The PDK used here is ASAP7 with modified .lib files: the timing, capacitance and power values were changed, while the .lef, .gds and wire RC files are unchanged. All results below are for the modified .lib, and differ from what the original PDK gives.

--- config.mk ---
export PLATFORM = asap7
export DESIGN_NAME = seven_segment_controller
export DESIGN_NICKNAME = d
export VERILOG_FILES = /design/src/rtl/seven_segment_controller_pkg.sv /design/src/rtl/seven_segment_decoder.sv /design/src/rtl/seven_segment_controller.sv
export SDC_FILE = /design/constraint.sdc
export NUM_CORES = 1
export LEC_CHECK = 0
export BC_NLDM_LIB_FILES = /design/modified/asap7sc7p5t_AO_RVT_FF_nldm_211120.lib /design/modified/asap7sc7p5t_INVBUF_RVT_FF_nldm_220122.lib /design/modified/asap7sc7p5t_OA_RVT_FF_nldm_211120.lib /design/modified/asap7sc7p5t_SIMPLE_RVT_FF_nldm_211120.lib /design/modified/asap7sc7p5t_SEQ_RVT_FF_nldm_220123.lib
export BUFFER_PORTS_ARGS = -buffer_cell BUFx3_ASAP7_75t_R
export CAP_MARGIN = 5
export CORE_UTILIZATION = 40
export CORNER = BC
export DETAILED_ROUTE_END_ITERATION = 7
export PLACE_DENSITY = 0.68
export SYNTH_ARGS = -nofsm -noshare
export SYNTH_HDL_FRONTEND = slang
export SYNTH_HIERARCHICAL = 1
export SYNTH_MINIMUM_KEEP_SIZE = 0
export SYNTH_SLANG_ARGS = --single-unit
--- constraint.sdc ---
# times in ps, capacitances in fF
create_clock -name clk -period 300 [get_ports clk]
set_input_delay 45 -clock clk [delete_from_list [all_inputs] [get_ports clk]]
set_output_delay 45 -clock clk [all_outputs]
set_load 5 [all_outputs]
--- src/rtl/seven_segment_controller_pkg.sv ---
// Shared definitions for the seven-segment display device: hex-to-segment
// table, digit-register layout, pin polarity constants and FSM states.
package seven_segment_controller_pkg;

  localparam int unsigned NUM_DIGITS = 4;
  localparam int unsigned IDX_W      = 2;
  localparam int unsigned VAL_W      = 4;
  localparam int unsigned SEG_W      = 7;
  localparam int unsigned PIN_W      = 8;
  localparam int unsigned REG_W      = 6;

  // Digit register field offsets
  localparam int unsigned VALUE_LSB = 0;
  localparam int unsigned DP_BIT    = 4;
  localparam int unsigned EN_BIT    = 5;

  // Active-low "all off" pin levels
  localparam logic [PIN_W-1:0]      SEG_OFF = 8'hFF;
  localparam logic [NUM_DIGITS-1:0] DIG_OFF = 4'hF;

  // Active-high g..a patterns for hex digits 0..F
  localparam logic [SEG_W-1:0] HEX_SEG [0:15] = '{
    7'h3F, 7'h06, 7'h5B, 7'h4F, 7'h66, 7'h6D, 7'h7D, 7'h07,
    7'h7F, 7'h6F, 7'h77, 7'h7C, 7'h39, 7'h5E, 7'h79, 7'h71
  };

  // Digit register payload; bit layout matches wr_data (EN=5, DP=4, VALUE=3:0)
  typedef struct packed {
    logic             en;
    logic             dp;
    logic [VAL_W-1:0] value;
  } digit_reg_t;

  typedef enum logic {
    ST_BLANK = 1'b0,
    ST_SHOW  = 1'b1
  } state_e;

  // Active-low one-hot digit select for a digit index
  function automatic logic [NUM_DIGITS-1:0] digit_sel_n(input logic [IDX_W-1:0] idx);
    return ~(NUM_DIGITS'(1) << idx);
  endfunction

endpackage

--- src/rtl/seven_segment_decoder.sv ---
// Combinational hex to 7-segment decoder (active-high, bit 6 = g .. bit 0 = a).
//   i_hex    : 4-bit hex value
//   o_seg_c  : 7-bit active-high segment pattern
module seven_segment_decoder
  import seven_segment_controller_pkg::*;
(
  input  logic [VAL_W-1:0] i_hex,
  output logic [SEG_W-1:0] o_seg_c
);

  assign o_seg_c = HEX_SEG[i_hex];

endmodule

--- src/rtl/seven_segment_controller.sv ---
// Four-digit multiplexed seven-segment display driver with per-digit
// registers and a blanking gap at the start of every digit slot.
//   clk, rst      : system clock, synchronous active-high reset
//   wr_en/addr/data: digit register write port ([3:0] value, [4] dp, [5] enable)
//   segment_pins  : active-low segments, [6:0] = g..a, [7] = dp (registered)
//   digit_pins    : active-low digit selects, bit i = digit i (registered)
module seven_segment_controller
  import seven_segment_controller_pkg::*;
#(
  parameter int unsigned REFRESH_TICKS = 50000,
  parameter int unsigned BLANK_TICKS   = 500
) (
  input  logic                  clk,
  input  logic                  rst,
  input  logic                  wr_en,
  input  logic [IDX_W-1:0]      wr_addr,
  input  logic [REG_W-1:0]      wr_data,
  output logic [PIN_W-1:0]      segment_pins,
  output logic [NUM_DIGITS-1:0] digit_pins
);

  localparam int unsigned CNT_W = (REFRESH_TICKS > 1) ? $clog2(REFRESH_TICKS) : 1;
  localparam logic [CNT_W-1:0] CNT_LAST      = CNT_W'(REFRESH_TICKS - 1);
  localparam logic [CNT_W-1:0] CNT_BLANK_END = CNT_W'(BLANK_TICKS - 1);

  digit_reg_t            r_digits [NUM_DIGITS];
  logic [CNT_W-1:0]      r_cnt;
  logic [IDX_W-1:0]      r_idx;
  state_e                r_state;
  state_e                w_state_nxt;
  logic [PIN_W-1:0]      r_seg;
  logic [NUM_DIGITS-1:0] r_dig;
  logic [PIN_W-1:0]      w_seg_nxt;
  logic [NUM_DIGITS-1:0] w_dig_nxt;
  logic                  w_wrap;
  digit_reg_t            w_cur;
  logic [SEG_W-1:0]      w_pattern;

  assign w_wrap = (r_cnt == CNT_LAST);
  assign w_cur  = r_digits[r_idx];

  seven_segment_decoder u_decoder (
    .i_hex   (w_cur.value),
    .o_seg_c (w_pattern)
  );

  // Digit registers; writes accepted in any state
  always_ff @(posedge clk) begin
    if (rst) begin
      for (int i = 0; i < int'(NUM_DIGITS); i++) begin
        r_digits[i] <= '0;
      end
    end else if (wr_en) begin
      r_digits[wr_addr] <= digit_reg_t'(wr_data);
    end
  end

  // Slot counter, digit index and FSM state
  always_ff @(posedge clk) begin
    if (rst) begin
      r_cnt   <= '0;
      r_idx   <= '0;
      r_state <= ST_BLANK;
    end else begin
      r_state <= w_state_nxt;
      if (w_wrap) begin
        r_cnt <= '0;
        r_idx <= r_idx + IDX_W'(1);
      end else begin
        r_cnt <= r_cnt + CNT_W'(1);
      end
    end
  end

  // Next state and next pin values from current state, index and register
  always_comb begin
    w_state_nxt = r_state;
    w_seg_nxt   = SEG_OFF;
    w_dig_nxt   = DIG_OFF;
    case (r_state)
      ST_BLANK: if (r_cnt == CNT_BLANK_END) w_state_nxt = ST_SHOW;
      ST_SHOW:  if (w_wrap) w_state_nxt = ST_BLANK;
      default:  w_state_nxt = ST_BLANK;
    endcase
    // Disabled digits keep their slot but stay dark
    if (r_state == ST_SHOW && w_cur.en) begin
      w_seg_nxt = ~{w_cur.dp, w_pattern};
      w_dig_nxt = digit_sel_n(r_idx);
    end
  end

  // Registered pins; reset forces all-off on the reset edge
  always_ff @(posedge clk) begin
    if (rst) begin
      r_seg <= SEG_OFF;
      r_dig <= DIG_OFF;
    end else begin
      r_seg <= w_seg_nxt;
      r_dig <= w_dig_nxt;
    end
  end

  assign segment_pins = r_seg;
  assign digit_pins   = r_dig;

endmodule

--- asap7_excerpts/config.mk ---
# Excerpt of asap7/config.mk
# The design's config.mk overrides what is set with ?=.
export DONT_USE_CELLS          = *x1p*_ASAP7* *xp*_ASAP7*
export DONT_USE_CELLS          += SDF* ICG*
export MIN_ROUTING_LAYER       ?= M2
export MIN_CLK_ROUTING_LAYER   ?= M4
export MAX_ROUTING_LAYER       ?= M7
--- asap7_excerpts/tech.lef ---
# Excerpt of asap7/lef/asap7_tech_1x_201209.lef
LAYER M2
  TYPE ROUTING ;
  DIRECTION HORIZONTAL ;
  WIDTH 0.018 ;
  PITCH 0.045 0.036 ;
END M2
LAYER M3
  TYPE ROUTING ;
  DIRECTION VERTICAL ;
  PITCH 0.036 ;
  WIDTH 0.018 ;
END M3
LAYER M4
  TYPE ROUTING ;
  DIRECTION HORIZONTAL ;
  PITCH 0.048 ;
  WIDTH 0.024 ;
END M4
LAYER M5
  TYPE ROUTING ;
  DIRECTION VERTICAL ;
  PITCH 0.048 ;
  WIDTH 0.024 ;
END M5
LAYER M6
  TYPE ROUTING ;
  DIRECTION HORIZONTAL ;
  PITCH 0.064 ;
  WIDTH 0.032 ;
END M6
LAYER M7
  TYPE ROUTING ;
  DIRECTION VERTICAL ;
  PITCH 0.064 ;
  WIDTH 0.032 ;
  TYPE ROUTING ;
  DIRECTION VERTICAL ;
END M7
# Excerpt of asap7/lef/asap7sc7p5t_28_R_1x_220121a.lef
SITE asap7sc7p5t
  CLASS CORE ;
  SIZE 0.054 BY 0.270 ;
END asap7sc7p5t
--- asap7_excerpts/setRC.tcl ---
# Excerpt of asap7/setRC.tcl
# Resistance in kohm and capacitance in fF, per um of wire. Final timing uses extracted values instead.
set_layer_rc -layer M2 -resistance 4.62311E-02 -capacitance 1.84542E-01
set_layer_rc -layer M3 -resistance 3.63251E-02 -capacitance 1.53955E-01
set_layer_rc -layer M4 -resistance 2.03083E-02 -capacitance 1.89434E-01
set_layer_rc -layer M5 -resistance 1.93005E-02 -capacitance 1.71593E-01
set_layer_rc -layer M6 -resistance 1.18619E-02 -capacitance 1.76146E-01
set_layer_rc -layer M7 -resistance 1.25311E-02 -capacitance 1.47030E-01
set_wire_rc -signal -resistance 3.23151E-02 -capacitance 1.73323E-01
set_wire_rc -clock -resistance 5.13971E-02 -capacitance 1.44549E-01
--- asap7_excerpts/modified/cells.lib ---
/* modified .lib (not the original values) */
/* An excerpt, not the whole library; the values are the modified ones that the flow read. Cells:
   for some kinds of gate, the type with the most total area after synthesis of the first run. It
   also covers part of the worst setup path after layout of the first run. Some of that path's arcs
   have their delay table, with only the index points near the path's slews and loads. Where several
   tables fit an arc's edges, the slowest sets its delay; tables that set no delay on this path are
   left out. The other tables are samples, cut to their first index points. All files have the units
   and conditions of the first. Everything else is left out. */
/* /design/modified/asap7sc7p5t_AO_RVT_FF_nldm_211120.lib (modified) */
library (asap7sc7p5t_AO_RVT_FF_nldm_211120) {
  delay_model : table_lookup;
  capacitive_load_unit (1,ff);
  leakage_power_unit : "1pW";
  time_unit : "1ps";
  voltage_unit : "1V";
  nom_voltage : 0.77;
  lu_table_template (delay_template_7x7_x1) {
    variable_1 : input_net_transition;
    variable_2 : total_output_net_capacitance;
  }
  cell (AO21x1_ASAP7_75t_R) {
    area : 0.08748;
    leakage_power () {
      value : 61.5113;
    }
    pin (Y) {
      direction : output;
      function : "(A1 * A2) + (B)";
    }
    pin (A1) {
      direction : input;
      capacitance : 0.657208;
    }
    pin (A2) {
      direction : input;
      capacitance : 0.672223;
    }
    pin (B) {
      direction : input;
      capacitance : 0.672531;
    }
  }
  cell (AO21x2_ASAP7_75t_R) {
    area : 0.10206;
    pin (Y) {
      direction : output;
      function : "(A1 * A2) + (B)";
      timing () {
        related_pin : "B";
        timing_sense : positive_unate;
        timing_type : combinational;
        when : "(!A1 * A2)";
        cell_fall (delay_template_7x7_x1) {
          index_1 ("10, 20, 40");
          index_2 ("2.88, 5.76, 11.52");
          values ( \
            "31.1706, 37.0705, 47.43", \
            "34.3626, 40.2495, 50.5325", \
            "39.9077, 45.8625, 56.3138" \
          );
        }
      }
    }
    pin (A1) {
      direction : input;
      capacitance : 0.656813;
    }
    pin (A2) {
      direction : input;
      capacitance : 0.673691;
    }
    pin (B) {
      direction : input;
      capacitance : 0.67396;
    }
  }
}
/* /design/modified/asap7sc7p5t_INVBUF_RVT_FF_nldm_220122.lib (modified) */
library (asap7sc7p5t_INVBUF_RVT_FF_nldm_211120) {
  lu_table_template (delay_template_7x7_x1) {
    variable_1 : input_net_transition;
    variable_2 : total_output_net_capacitance;
  }
  power_lut_template (power_template_7x7_x1) {
    variable_1 : input_transition_time;
    variable_2 : total_output_net_capacitance;
  }
  cell (BUFx2_ASAP7_75t_R) {
    area : 0.0729;
    leakage_power () {
      value : 51.3174;
    }
    pin (Y) {
      direction : output;
      function : "A";
    }
    pin (A) {
      direction : input;
      capacitance : 0.54819;
    }
  }
  cell (BUFx6f_ASAP7_75t_R) {
    area : 0.1458;
    pin (Y) {
      direction : output;
      function : "A";
      timing () {
        related_pin : "A";
        timing_sense : positive_unate;
        timing_type : combinational;
        cell_rise (delay_template_7x7_x1) {
          index_1 ("10, 20, 40");
          index_2 ("11.52, 23.04, 46.08");
          values ( \
            "22.3909, 29.3479, 42.7963", \
            "25.7029, 32.702, 46.1779", \
            "30.3396, 37.3363, 50.8768" \
          );
        }
      }
    }
    pin (A) {
      direction : input;
      capacitance : 1.2665;
    }
  }
  cell (INVx1_ASAP7_75t_R) {
    area : 0.04374;
    leakage_power () {
      value : 21.5267;
    }
    pin (Y) {
      direction : output;
      function : "!A";
      timing () {
        related_pin : "A";
        timing_sense : negative_unate;
        timing_type : combinational;
        cell_rise (delay_template_7x7_x1) {
          index_1 ("10, 20");
          index_2 ("0.72, 1.44");
          values ( \
            "7.67116, 10.176", \
            "10.0762, 13.4033" \
          );
        }
      }
      internal_power () {
        related_pin : "A";
        rise_power (power_template_7x7_x1) {
          index_1 ("5, 10");
          index_2 ("0.72, 1.44");
          values ( \
            "0.154553, 0.159175", \
            "0.148808, 0.15159" \
          );
        }
      }
    }
    pin (A) {
      direction : input;
      capacitance : 0.587996;
    }
  }
}
/* /design/modified/asap7sc7p5t_OA_RVT_FF_nldm_211120.lib (modified) */
library (asap7sc7p5t_OA_RVT_FF_nldm_211120) {
  lu_table_template (delay_template_7x7_x1) {
    variable_1 : input_net_transition;
    variable_2 : total_output_net_capacitance;
  }
  power_lut_template (power_template_7x7_x1) {
    variable_1 : input_transition_time;
    variable_2 : total_output_net_capacitance;
  }
  cell (OA211x2_ASAP7_75t_R) {
    area : 0.11664;
    pin (Y) {
      direction : output;
      function : "(A1 * B * C) + (A2 * B * C)";
      timing () {
        related_pin : "B";
        timing_sense : positive_unate;
        timing_type : combinational;
        when : "(A1 * A2 * C)";
        cell_fall (delay_template_7x7_x1) {
          index_1 ("5, 10, 20");
          index_2 ("1.44, 2.88");
          values ( \
            "31.1965, 34.7088", \
            "33.1285, 36.6367", \
            "36.9443, 40.4575" \
          );
        }
      }
    }
    pin (A1) {
      direction : input;
      capacitance : 0.465403;
    }
    pin (A2) {
      direction : input;
      capacitance : 0.49056;
    }
    pin (B) {
      direction : input;
      capacitance : 0.375835;
    }
    pin (C) {
      direction : input;
      capacitance : 0.384644;
    }
  }
  cell (OAI21x1_ASAP7_75t_R) {
    area : 0.11664;
    leakage_power () {
      value : 52.1975;
    }
    pin (Y) {
      direction : output;
      function : "(!A1 * !A2) + (!B)";
      internal_power () {
        related_pin : "B";
        when : "(!A1 * A2)";
        rise_power (power_template_7x7_x1) {
          index_1 ("5, 10");
          index_2 ("0.72, 1.44, 2.88");
          values ( \
            "0.372115, 0.37931, 0.389317", \
            "0.363494, 0.367836, 0.37701" \
          );
        }
      }
    }
    pin (A1) {
      direction : input;
      capacitance : 1.06572;
    }
    pin (A2) {
      direction : input;
      capacitance : 0.927871;
    }
    pin (B) {
      direction : input;
      capacitance : 1.18585;
    }
  }
}
/* /design/modified/asap7sc7p5t_SIMPLE_RVT_FF_nldm_211120.lib (modified) */
library (asap7sc7p5t_SIMPLE_RVT_FF_nldm_250407) {
  lu_table_template (delay_template_7x7) {
    variable_1 : input_net_transition;
    variable_2 : total_output_net_capacitance;
  }
  cell (AND3x1_ASAP7_75t_R) {
    area : 0.08748;
    cell_leakage_power : 51.5858;
    leakage_power () {
      value : 51.5858;
    }
    pin (Y) {
      direction : output;
      function : "(A * B * C)";
      timing () {
        related_pin : "A";
        timing_sense : positive_unate;
        timing_type : combinational;
        cell_rise (delay_template_7x7) {
          index_1 ("5, 10, 20");
          index_2 ("0.72, 1.44");
          values ( \
            "17.7982, 20.6908", \
            "19.2171, 22.0937", \
            "22.0297, 24.9214" \
          );
        }
      }
    }
    pin (A) {
      direction : input;
      capacitance : 0.803586;
    }
    pin (B) {
      direction : input;
      capacitance : 0.75331;
    }
    pin (C) {
      direction : input;
      capacitance : 0.793863;
    }
  }
  cell (MAJx2_ASAP7_75t_R) {
    area : 0.13122;
    cell_leakage_power : 100.611;
    leakage_power () {
      value : 100.611;
    }
    pin (Y) {
      direction : output;
      function : "(A * B) + (A * C) + (B * C)";
      timing () {
        related_pin : "A";
        timing_sense : positive_unate;
        timing_type : combinational;
        cell_rise (delay_template_7x7) {
          index_1 ("5, 10, 20");
          index_2 ("1.44, 2.88, 5.76");
          values ( \
            "15.9085, 18.3698, 22.5803", \
            "17.2911, 19.7486, 23.9488", \
            "20.0262, 22.4763, 26.6668" \
          );
        }
      }
    }
    pin (A) {
      direction : input;
      capacitance : 0.640286;
    }
    pin (B) {
      direction : input;
      capacitance : 1.21318;
    }
    pin (C) {
      direction : input;
      capacitance : 1.04475;
    }
  }
  cell (NAND2x1_ASAP7_75t_R) {
    area : 0.08748;
    cell_leakage_power : 40.8928;
    leakage_power () {
      value : 40.8928;
    }
    pin (Y) {
      direction : output;
      function : "(!A) + (!B)";
      timing () {
        related_pin : "B";
        timing_sense : negative_unate;
        timing_type : combinational;
        cell_fall (delay_template_7x7) {
          index_1 ("20, 40");
          index_2 ("0.72, 1.44");
          values ( \
            "9.85968, 13.0459", \
            "11.8081, 16.084" \
          );
        }
      }
    }
    pin (A) {
      direction : input;
      capacitance : 1.34872;
    }
    pin (B) {
      direction : input;
      capacitance : 1.35069;
    }
  }
  cell (NOR2x1_ASAP7_75t_R) {
    area : 0.08748;
    cell_leakage_power : 39.9094;
    leakage_power () {
      value : 39.9094;
    }
    pin (Y) {
      direction : output;
      function : "(!A * !B)";
      timing () {
        related_pin : "A";
        timing_sense : negative_unate;
        timing_type : combinational;
        cell_rise (delay_template_7x7) {
          index_1 ("5, 10, 20");
          index_2 ("0.72, 1.44");
          values ( \
            "8.58054, 10.9695", \
            "10.1218, 12.587", \
            "12.1074, 15.0466" \
          );
        }
      }
    }
    pin (A) {
      direction : input;
      capacitance : 1.08944;
    }
    pin (B) {
      direction : input;
      capacitance : 1.10419;
    }
  }
  cell (OR3x1_ASAP7_75t_R) {
    area : 0.08748;
    pin (Y) {
      direction : output;
      function : "(A) + (B) + (C)";
      timing () {
        related_pin : "A";
        timing_sense : positive_unate;
        timing_type : combinational;
        cell_rise (delay_template_7x7) {
          index_1 ("5, 10");
          index_2 ("0.72, 1.44");
          values ( \
            "9.28654, 11.2215", \
            "10.5947, 12.5321" \
          );
        }
      }
    }
    pin (A) {
      direction : input;
      capacitance : 0.784434;
    }
    pin (B) {
      direction : input;
      capacitance : 0.735824;
    }
    pin (C) {
      direction : input;
      capacitance : 0.775522;
    }
  }
  cell (OR4x1_ASAP7_75t_R) {
    area : 0.10206;
    cell_leakage_power : 40.9741;
    leakage_power () {
      value : 40.9741;
    }
    pin (Y) {
      direction : output;
      function : "(A) + (B) + (C) + (D)";
    }
    pin (A) {
      direction : input;
      capacitance : 0.788316;
    }
    pin (B) {
      direction : input;
      capacitance : 0.736374;
    }
    pin (C) {
      direction : input;
      capacitance : 0.734801;
    }
    pin (D) {
      direction : input;
      capacitance : 0.756532;
    }
  }
  cell (XOR2x2_ASAP7_75t_R) {
    area : 0.16038;
    cell_leakage_power : 94.632;
    leakage_power () {
      value : 94.632;
    }
    pin (Y) {
      direction : output;
      function : "(A * !B) + (!A * B)";
      timing () {
        related_pin : "A";
        timing_sense : non_unate;
        timing_type : combinational;
        cell_rise (delay_template_7x7) {
          index_1 ("5, 10, 20");
          index_2 ("1.44, 2.88, 5.76");
          values ( \
            "37.084, 41.2344, 48.2995", \
            "39.4396, 43.5966, 50.6603", \
            "43.5364, 47.6969, 54.765" \
          );
        }
      }
    }
    pin (A) {
      direction : input;
      capacitance : 1.18503;
    }
    pin (B) {
      direction : input;
      capacitance : 1.28727;
    }
  }
}
/* /design/modified/asap7sc7p5t_SEQ_RVT_FF_nldm_220123.lib (modified) */
library (asap7sc7p5t_SEQ_RVT_FF_nldm_220123) {
  lu_table_template (delay_template_7x7) {
    variable_1 : input_net_transition;
    variable_2 : total_output_net_capacitance;
  }
  power_lut_template (passive_power_template_7x1) {
    variable_1 : input_transition_time;
  }
  cell (DFFHQNx1_ASAP7_75t_R) {
    area : 0.2916;
    leakage_power () {
      value : 84.3909;
    }
    pin (QN) {
      direction : output;
      function : "IQN";
      timing () {
        related_pin : "CLK";
        timing_sense : non_unate;
        timing_type : rising_edge;
        cell_rise (delay_template_7x7) {
          index_1 ("20, 40, 80");
          index_2 ("0.72, 1.44, 2.88, 5.76");
          values ( \
            "53.8062, 58.5395, 66.2724, 79.2201", \
            "59.0684, 63.8104, 71.5406, 84.4867", \
            "65.9184, 70.6601, 78.3918, 91.3399" \
          );
        }
      }
    }
    pin (CLK) {
      direction : input;
      capacitance : 0.568991;
      internal_power () {
        when : "(!D * !QN)";
        fall_power (passive_power_template_7x1) {
          index_1 ("5, 10, 20");
          values ( \
            "0.715339, 0.709565, 0.704426" \
          );
        }
      }
    }
    pin (D) {
      direction : input;
      capacitance : 0.677272;
    }
    ff (IQN,IQNN) {
      clocked_on : "CLK";
      next_state : "!D";
    }
  }
}
# results with the modified .lib
# Use of the excerpt's cells after synthesis of the first run
[synth_cell_usage]
columns = ["lib_cell", "n", "area_um2"]
rows = [
  ["DFFHQNx1", 57, 16.621],
  ["OAI21x1", 22, 2.566],
  ["INVx1", 47, 2.056],
  ["AO21x1", 21, 1.837],
  ["OR4x1", 18, 1.837],
  ["OR3x1", 19, 1.662],
  ["OA211x2", 13, 1.516],
  ["NAND2x1", 17, 1.487],
  ["AND3x1", 14, 1.225],
  ["BUFx2", 12, 0.875],
  ["NOR2x1", 10, 0.875],
  ["BUFx6f", 5, 0.729],
  ["XOR2x2", 2, 0.321],
  ["MAJx2", 1, 0.131],
  ["types not in the excerpt (23)", 66, 7.742],
  ["all cells", 324, 41.480],
]

# Cell delays on the worst setup path of the routed design of the first run
# With extracted wires. A load is pins plus wire; the timer also models wire resistance, so a delay can differ from the table's value at that load.
[layout_path_start]
path_type = "reg-to-reg"
launch_clk_at_ps = 57.8
[layout_arcs]
columns = ["lib_cell", "arc", "edge_in_out", "input_wire_delay_ps", "input_slew_ps", "fanout", "load_fF", "arc_delay_ps", "t_out_ps"]
rows = [
  ["DFFHQNx1", "CLK to QN", "rise to rise", 0.0, 29.2, 2, 2.05, 64.2, 121.9],
  ["BUFx6f", "A to Y", "rise to rise", 0.1, 30.0, 16, 15.94, 29.3, 151.4],
  ["NAND2x1", "B to Y", "rise to fall", 2.8, 28.7, 1, 0.48, 9.5, 163.7],
  ["OA211x2", "B to Y", "fall to fall", 0.0, 12.3, 1, 0.75, 32.3, 196.0],
  ["AO21x2", "B to Y", "fall to fall", 0.1, 11.5, 11, 10.79, 46.0, 242.0],
  ["BUFx3", "A to Y", "fall to fall", 1.2, 46.4, 1, 0.78, 28.0, 271.2],
  ["OR3x1", "B to Y", "fall to fall", 0.1, 8.2, 1, 0.50, 17.8, 289.0],
  ["OA211x2", "C to Y", "fall to fall", 0.0, 7.2, 1, 0.73, 32.2, 321.2],
  ["INVx1", "A to Y", "fall to rise", 0.1, 11.4, 1, 0.81, 8.3, 329.6],
  ["OR3x1", "A to Y", "rise to rise", 0.0, 9.6, 1, 0.73, 10.5, 340.2],
]
[layout_capture]
arrival_ps = 340.2
required_ps = 351.0
setup_slack_ps = 10.8

# results with the modified .lib
==> impl_metrics.yaml, run 1 <==
logic_synthesis:
  synth.distinct_cells: 37
  yosysSeqAreaShare_pct: 40.1
  synth_nets: 335
  ys_ff_latch: 57
  postSynthAreaPerCell_um2: 0.128
  syn_inst: 324
  synth_flop_cell: "DFFHQNx1"
  yosysWarningCount: 33
  syn_area_um2: 41.5
  synth-async-reset-ratio_pct: 0
detailed_routing:
  drtIter0Drc: 76
  via_per_inst: 6.23
  drtPass1Iterations: 2
  antenna_left: 0
  post_drt_wl_per_cell_um: 1.46
  vias: 2662
  drc: 0
  routed_wl_um: 622
die:
  initial_core_util_pct: 40.9
  core_area_um2: 101
  die_w_um: 12.2
  die-area_um2: 148
  ios: 23
  fp.dieH_um: 12.2
  fp-row-count: 37
worst_setup_path:
  end_kind: "register"
  critPathKind: "register to register"
  rr_worst_depth: 9
  start_kind: "register"
  critical_path_required_ps: 351
  crit_arrival_ps: 340
  reg2reg_slack_ps: 11
  critical_path.max_fanout: 16
  r2r_end: "segment_pins[1]$_SDFF_PP1_"
timing:
  worstMarginPinSlew_ps: 92.1
  clock_skew_ps: 4.48
  slew_headroom_pct: 71.2
  min_period_ps: 289
  fin_crit_sh_pct: 96.4
  finalSetupTns_ps: 0
  rsz0062_at_grt: "false"
  finalHoldViolCount: 0
  hold_slack_ps: 13.0
  report.final.slew_viol_count: 0
  max_freq_ghz: 3.46
  setup_viol: 0
outcome:
  outcome: "finished clean"
layout:
  antenna_cells: 0
  regArea_um2: 16.6
  nets: 360
  syn2layout_area_growth_pct: 10.2
  final-instance-count-excl-fill: 427
  final_core_util_pct: 45.1
  fill_cells: 511
  multiInputGateArea_um2: 20.1
  final_layout_size_suffix_gt1_share_pct: 34.3
pwr:
  peakVddDrop_v: 0.00275
  p_per_area_nw_per_um2: 11200
  leakage_nw: 18.4
  finalPower_uw: 513
hold_path:
  hold_path_startpoint: "wr_en"
  min_path_type: "primary input to register"
  holdPathEnd: "r_digits[3][5]$_DFFE_PP_"
  whs_path_depth: 3
clock_network:
  cts_tree: "built"
  cts.clk_slew.worst_paths_ps: 29
  htreeDepth: 3
  cts-root-buf: "BUFx2"
  insertion_delay_ps: 58
  numCtsBuffers: 9
  ctsLongestPathBuffers: 2
  clock_sink_count: 57
flow_run:
  maxCapViolations: 0
placement:
  post-place-cells: 401
  numPortBuffers: 22
  gp_congestion: 0.519
  hpwl_um: 441
grt:
  grt_max_degree: 20
  first_global_vias: 2422
  grt_use_total_pct: 5.33
  grt-ovfl-total: 0
  grt_pass1_wl_um: 1040
worst max-delay path: stages (launching register included):
cell and delay, ps:
DFFHQNx1 64, BUFx6f 29, NAND2x1 10, OA211x2 32, AO21x2 46, BUFx3 28, OR3x1 18, OA211x2 32
INVx1 8, OR3x1 11
what timing repair did:
action	in CTS	in global routing
resized for setup	1	2
hold endpoints to repair	1	15
setup endpoints to repair	1	3
setup buffers	0	5
hold buffers	1	5
worst max-delay path by stage:
stage,start,to,slack [ps],cells after the start
after CTS,register,segment_pins[0]$_SDFF_PP1_,5,9
after floorplan,register,segment_pins[0]$_SDFF_PP1_,-1,11
final,register,segment_pins[1]$_SDFF_PP1_,11,9
after detailed placement,register,segment_pins[4]$_SDFF_PP1_,-1,9
after global routing,register,segment_pins[1]$_SDFF_PP1_,0.9,9
after global placement,register,segment_pins[3]$_SDFF_PP1_,0.6,8
placed cells by master, fill, tap and decap left out, drive strengths merged:
| master | instances |
|---|---|
| AND2 | 6 |
| AND3 | 20 |
| AND4 | 4 |
| AND5 | 4 |
| AO21 | 21 |
| AOI21 | 2 |
| BUF | 51 |
| DFFHQN | 57 |
| INV | 53 |
| MAJ | 1 |
| NAND2 | 17 |
| NAND3 | 1 |
| NOR2 | 11 |
| NOR3 | 1 |
| OA21 | 20 |
| OA211 | 13 |
| OA22 | 1 |
| OAI21 | 22 |
| OR2 | 3 |
| OR3 | 20 |
| OR4 | 20 |
| OR5 | 1 |
| XNOR2 | 1 |
| XOR2 | 3 |
sequential cells by signal, summed over array words and instances (netlist names), named ones only:
| name | flops |
|---|---|
| r_idx | 2 |
| segment_pins | 8 |
| r_cnt | 16 |
| r_digits | 24 |
| digit_pins | 4 |
| r_state | 1 |
cells in the mapped netlist, types with 3 or more instances:
master,count,area (um2)
DFFHQNx1,57,16.6
INVx1,47,2.06
OAI21x1,22,2.57
AO21x1,21,1.84
OA21x2,20,2.04
OR3x1,19,1.66
OR4x1,18,1.84
NAND2x1,17,1.49
AND3x1,14,1.22
OA211x2,13,1.52
BUFx2,12,0.875
NOR2x1,10,0.875
AND3x2,6,0.612
BUFx3,6,0.525
BUFx6f,5,0.729
AND2x4,4,0.583
AND4x1,4,0.408
OR2x2,3,0.262
power breakdown:
part,leakage (nW),switching (mW),internal [mW],total [mW]
Clock,0.461,0.110,0.0472,0.158
Sequential,4.96,0.00781,0.289,0.297
Combinational,13.0,0.0302,0.0291,0.0593
Total,18.4,0.148,0.365,0.513
layout make-up:
cell class | count | share of cell area [%]
multi-input combinational | 192 | 43.9
inverter | 49 | 4.88
clock inverter | 4 | 0.670
tap | 74 | 4.72
sequential | 57 | 36.4
clock buffer | 11 | 1.88
timing repair buffer | 40 | 7.59
stage by stage:
step / setup WS [ps] / cell area, um2
final: 10.8 / 45.7
after floorplan: -1.43 / 41.6
after global placement: 0.564 / 43.6
after CTS: 5.30 / 44.9
after detailed placement: -1.44 / 43.6
after global routing: 0.867 / 45.7
logic make-up after synthesis:
kind of cell,after synthesis,share of synthesized area (%)
AND/OR/NAND/NOR,108,26.3
AO/OA/AOI/OAI,79,20.1
buffers and inverters,75,11.7
flip-flops,57,40.1
XOR/XNOR,4,1.58
adder cells (fa/ha/maj),1,0.316
per-layer routing:
layer	vias up	part of all wire, %	track usage [%]	routed length (um)
M1	1146	-	-	-
M7	-	0	0	0
M5	0	2.7	2.43	17
M2	1411	45	12.5	280
M6	0	0	0	0
M4	18	6.4	1.90	40
M3	87	45	9.49	282
Power figures use the tool's default switching activity.
==> run 2, diff against run 1 <==
--- a/config.mk
+++ b/config.mk
@@ -5,9 +5,11 @@
 export SDC_FILE = /design/constraint.sdc
 export NUM_CORES = 1
 export LEC_CHECK = 0
+export ABC_AREA = 1
 export BC_NLDM_LIB_FILES = /design/modified/asap7sc7p5t_AO_RVT_FF_nldm_211120.lib /design/modified/asap7sc7p5t_INVBUF_RVT_FF_nldm_220122.lib /design/modified/asap7sc7p5t_OA_RVT_FF_nldm_211120.lib /design/modified/asap7sc7p5t_SIMPLE_RVT_FF_nldm_211120.lib /design/modified/asap7sc7p5t_SEQ_RVT_FF_nldm_220123.lib
 export BUFFER_PORTS_ARGS = -buffer_cell BUFx3_ASAP7_75t_R
 export CAP_MARGIN = 5
+export CORE_MARGIN = 3
 export CORE_UTILIZATION = 40
 export CORNER = BC
 export DETAILED_ROUTE_END_ITERATION = 7
# results with the modified .lib
==> run 2 against run 1 <==
Utilization increased by 1.7 points. Clock skew is 0.77 ps higher. Critical path depth grew 2. Combinational power down 12%. Largest cell class unchanged. Sequential share of layout area decreased by 2.2 points. Via count is 1.6% lower. Cell count up 4.7%. Synthesized area rose by 5.8%. Flip-flop and latch count did not move. Critical path type unchanged. Synthesized cell count up 3.7%.
==> impl_metrics.yaml, run 2 <==
die:
  core_area_um2: 104
  ios: 23
  fp.dieH_um: 16.5
  initial_core_util_pct: 42.1
  fp-row-count: 37
  die-area_um2: 271
  die_w_um: 16.5
clock_network:
  htreeDepth: 3
  cts_tree: "built"
  cts.clk_slew.worst_paths_ps: 34
  numCtsBuffers: 9
  cts-root-buf: "BUFx2"
  insertion_delay_ps: 61
  clock_sink_count: 57
  ctsLongestPathBuffers: 2
timing:
  setup_viol: 0
  rsz0062_at_grt: "false"
  finalSetupTns_ps: 0
  hold_slack_ps: 15.4
  slew_headroom_pct: 76.6
  layout_setup_ws_ps: 13.1
  fin_crit_sh_pct: 95.6
  finalHoldViolCount: 0
  min_period_ps: 287
  clock_skew_ps: 5.25
  max_freq_ghz: 3.49
  worstMarginPinSlew_ps: 74.9
  report.final.slew_viol_count: 0
worst_setup_path:
  cpMaxStageDelayCell: "DFFHQNx1"
  critical_path.max_fanout: 10
  start_kind: "register"
  end_kind: "register"
  max_stage_delay_ps: 62
  crit_family: "compound AO/OA/AOI/OAI gates"
  critPathBufInv: 4
  critical_path_required_ps: 344
  crit_arrival_ps: 331
  critPathKind: "register to register"
  cp_common_cell: "OAI21x1"
  crit_path_cell_trace: "INVx1, AO21x1, AO21x1, NAND2x1, BUFx6f, INVx8, OAI21x1, INVx3, OAI21x1, OAI21x1, NAND2x1"
  reg2reg_slack_ps: 13
logic_synthesis:
  synth_flop_cell: "DFFHQNx1"
  synth-async-reset-ratio_pct: 0
  syn_area_um2: 43.9
  ys_ff_latch: 57
  synth_most_common_cell: "DFFHQNx1"
  yosysTopAreaCell: "DFFHQNx1"
  synth_common_cells: "DFFHQNx1 (57), INVx1 (41), NAND2x1 (33)"
  syn_inst: 336
  synth.distinct_cells: 31
  synth.area.top_cells: "DFFHQNx1 (38%), OAI21x1 (7.4%), NAND2x1 (6.6%)"
  yosysSeqAreaShare_pct: 37.9
  synth_nets: 347
  yosysTopAreaCellShare_pct: 37.9
  yosysWarningCount: 33
  postSynthAreaPerCell_um2: 0.131
placement:
  pre_cts_ws_ps: 15.8
  hpwl_um: 558
  numPortBuffers: 22
  gp_congestion: 0.510
layout:
  top_register: "r_digits"
  final_common_cell: "DFFHQNx1"
  syn2layout_area_growth_pct: 11.1
  final_cell_mix: "DFFHQNx1 (57), INVx1 (40), BUFx3 (33), NAND2x1 (32), NOR2x1 (31)"
  antenna_cells: 0
  largest_reg_flops: 24
  final_layout_size_suffix_gt1_share_pct: 26.0
  fill_cells: 527
  nets: 379
detailed_routing:
  post_drt_wl_per_cell_um: 1.57
  drc: 0
  drtPass1Iterations: 2
  drtIter0Drc: 71
  routed_wl_um: 700
  vias: 2620
  antenna_left: 0
  via_per_inst: 5.86
hold_path:
  min_path_type: "primary input to register"
flow_run:
  maxCapViolations: 0
pwr:
  leakage_nw: 18.6
  peakVddDrop_v: 0.00259
  p_per_area_nw_per_um2: 10800
grt:
  grt-ovfl-total: 0
  grt_use_total_pct: 3.26
  first_global_vias: 2487
  grt_max_degree: 13
  grt_pass1_wl_um: 1150
outcome:
  outcome: "finished clean"
==> run 2: cell types whose count changed after synthesis, moves of 13 or more <==
cell,change
OR3x1,-16
NAND2x1,+16
OAI22x1,+18
NOR2x1,+21
AOI21x1,+20
OA211x2,-13
OA21x2,-19
==> run 2: stage by stage <==
| step | power [mW] | cells | util, % | instance area, um2 |
|---|---|---|---|---|
| floorplan | 0.351 | 336 | - | 43.9 |
| global placement | 0.357 | 423 | 44.6 | 46.5 |
| detailed placement | 0.357 | 423 | 44.6 | 46.5 |
| CTS | 0.527 | 440 | 46.2 | 48.1 |
| global route | 0.541 | 447 | 46.8 | 48.7 |
| finish | 0.525 | 447 | 46.8 | 48.7 |
==> run 2: tightest hold or removal path: cells and delay by family <==
family / cells / cell delay, ps
AND/OR/NAND/NOR: 2 / 25
buffers and inverters: 1 / 18
AO/OA/AOI/OAI: 1 / 6
==> run 2: layout make-up <==
cell class | count | area [um2] | area share, %
clock buffers | 9 | 0.656 | 1.35
clock inverters | 7 | 0.875 | 1.80
inverters | 48 | 2.36 | 4.85
multi-input cells | 211 | 22.4 | 46.1
flip-flops and latches | 57 | 16.6 | 34.1
well taps | 74 | 2.16 | 4.43
repair buffers | 41 | 3.62 | 7.42
==> run 2: timing repair <==
action                                  4_1_cts  5_1_grt
hold buffers                                  1        5
resized for setup                             0        3
setup buffers                                 0        2
endpoints found under the hold margin         1        7
endpoints found under the setup margin        0        4
==> run 2: routing by layer <==
metal  GRT usage (%)  routed length, um
M7                 0                  0
M6                 0                  0
M5              1.19                 19
M4              1.52                 58
M3              5.48                284
M2              7.81                338
==> run 2: report_power, final <==
part	internal (mW)	leakage, nW	switching [mW]
clock	0.0477	0.566	0.130
combinational	0.0199	13.1	0.0321
sequential	0.288	4.93	0.00710
total	0.356	18.6	0.169
==> run 2: cells by family after synthesis <==
logic type / share of synthesized area, %
DFF: 37.9
xor gates and xnor gates: 0.731
buffers and inverters: 11.1
AOI/OAI and AO/OA: 24.4
and+or+nand+nor: 25.9
==> run 2: final timing paths <==
kind / cells past startpoint / start / to
max: 11 / register / segment_pins[3]$_SDFF_PP1_
min: 4 / rst / r_state$_SDFF_PP0_
max reg2reg: 11 / register / segment_pins[3]$_SDFF_PP1_
min reg2reg: 1 / r_digits[0][2]$_SDFFCE_PN0P_ / r_digits[0][2]$_SDFFCE_PN0P_
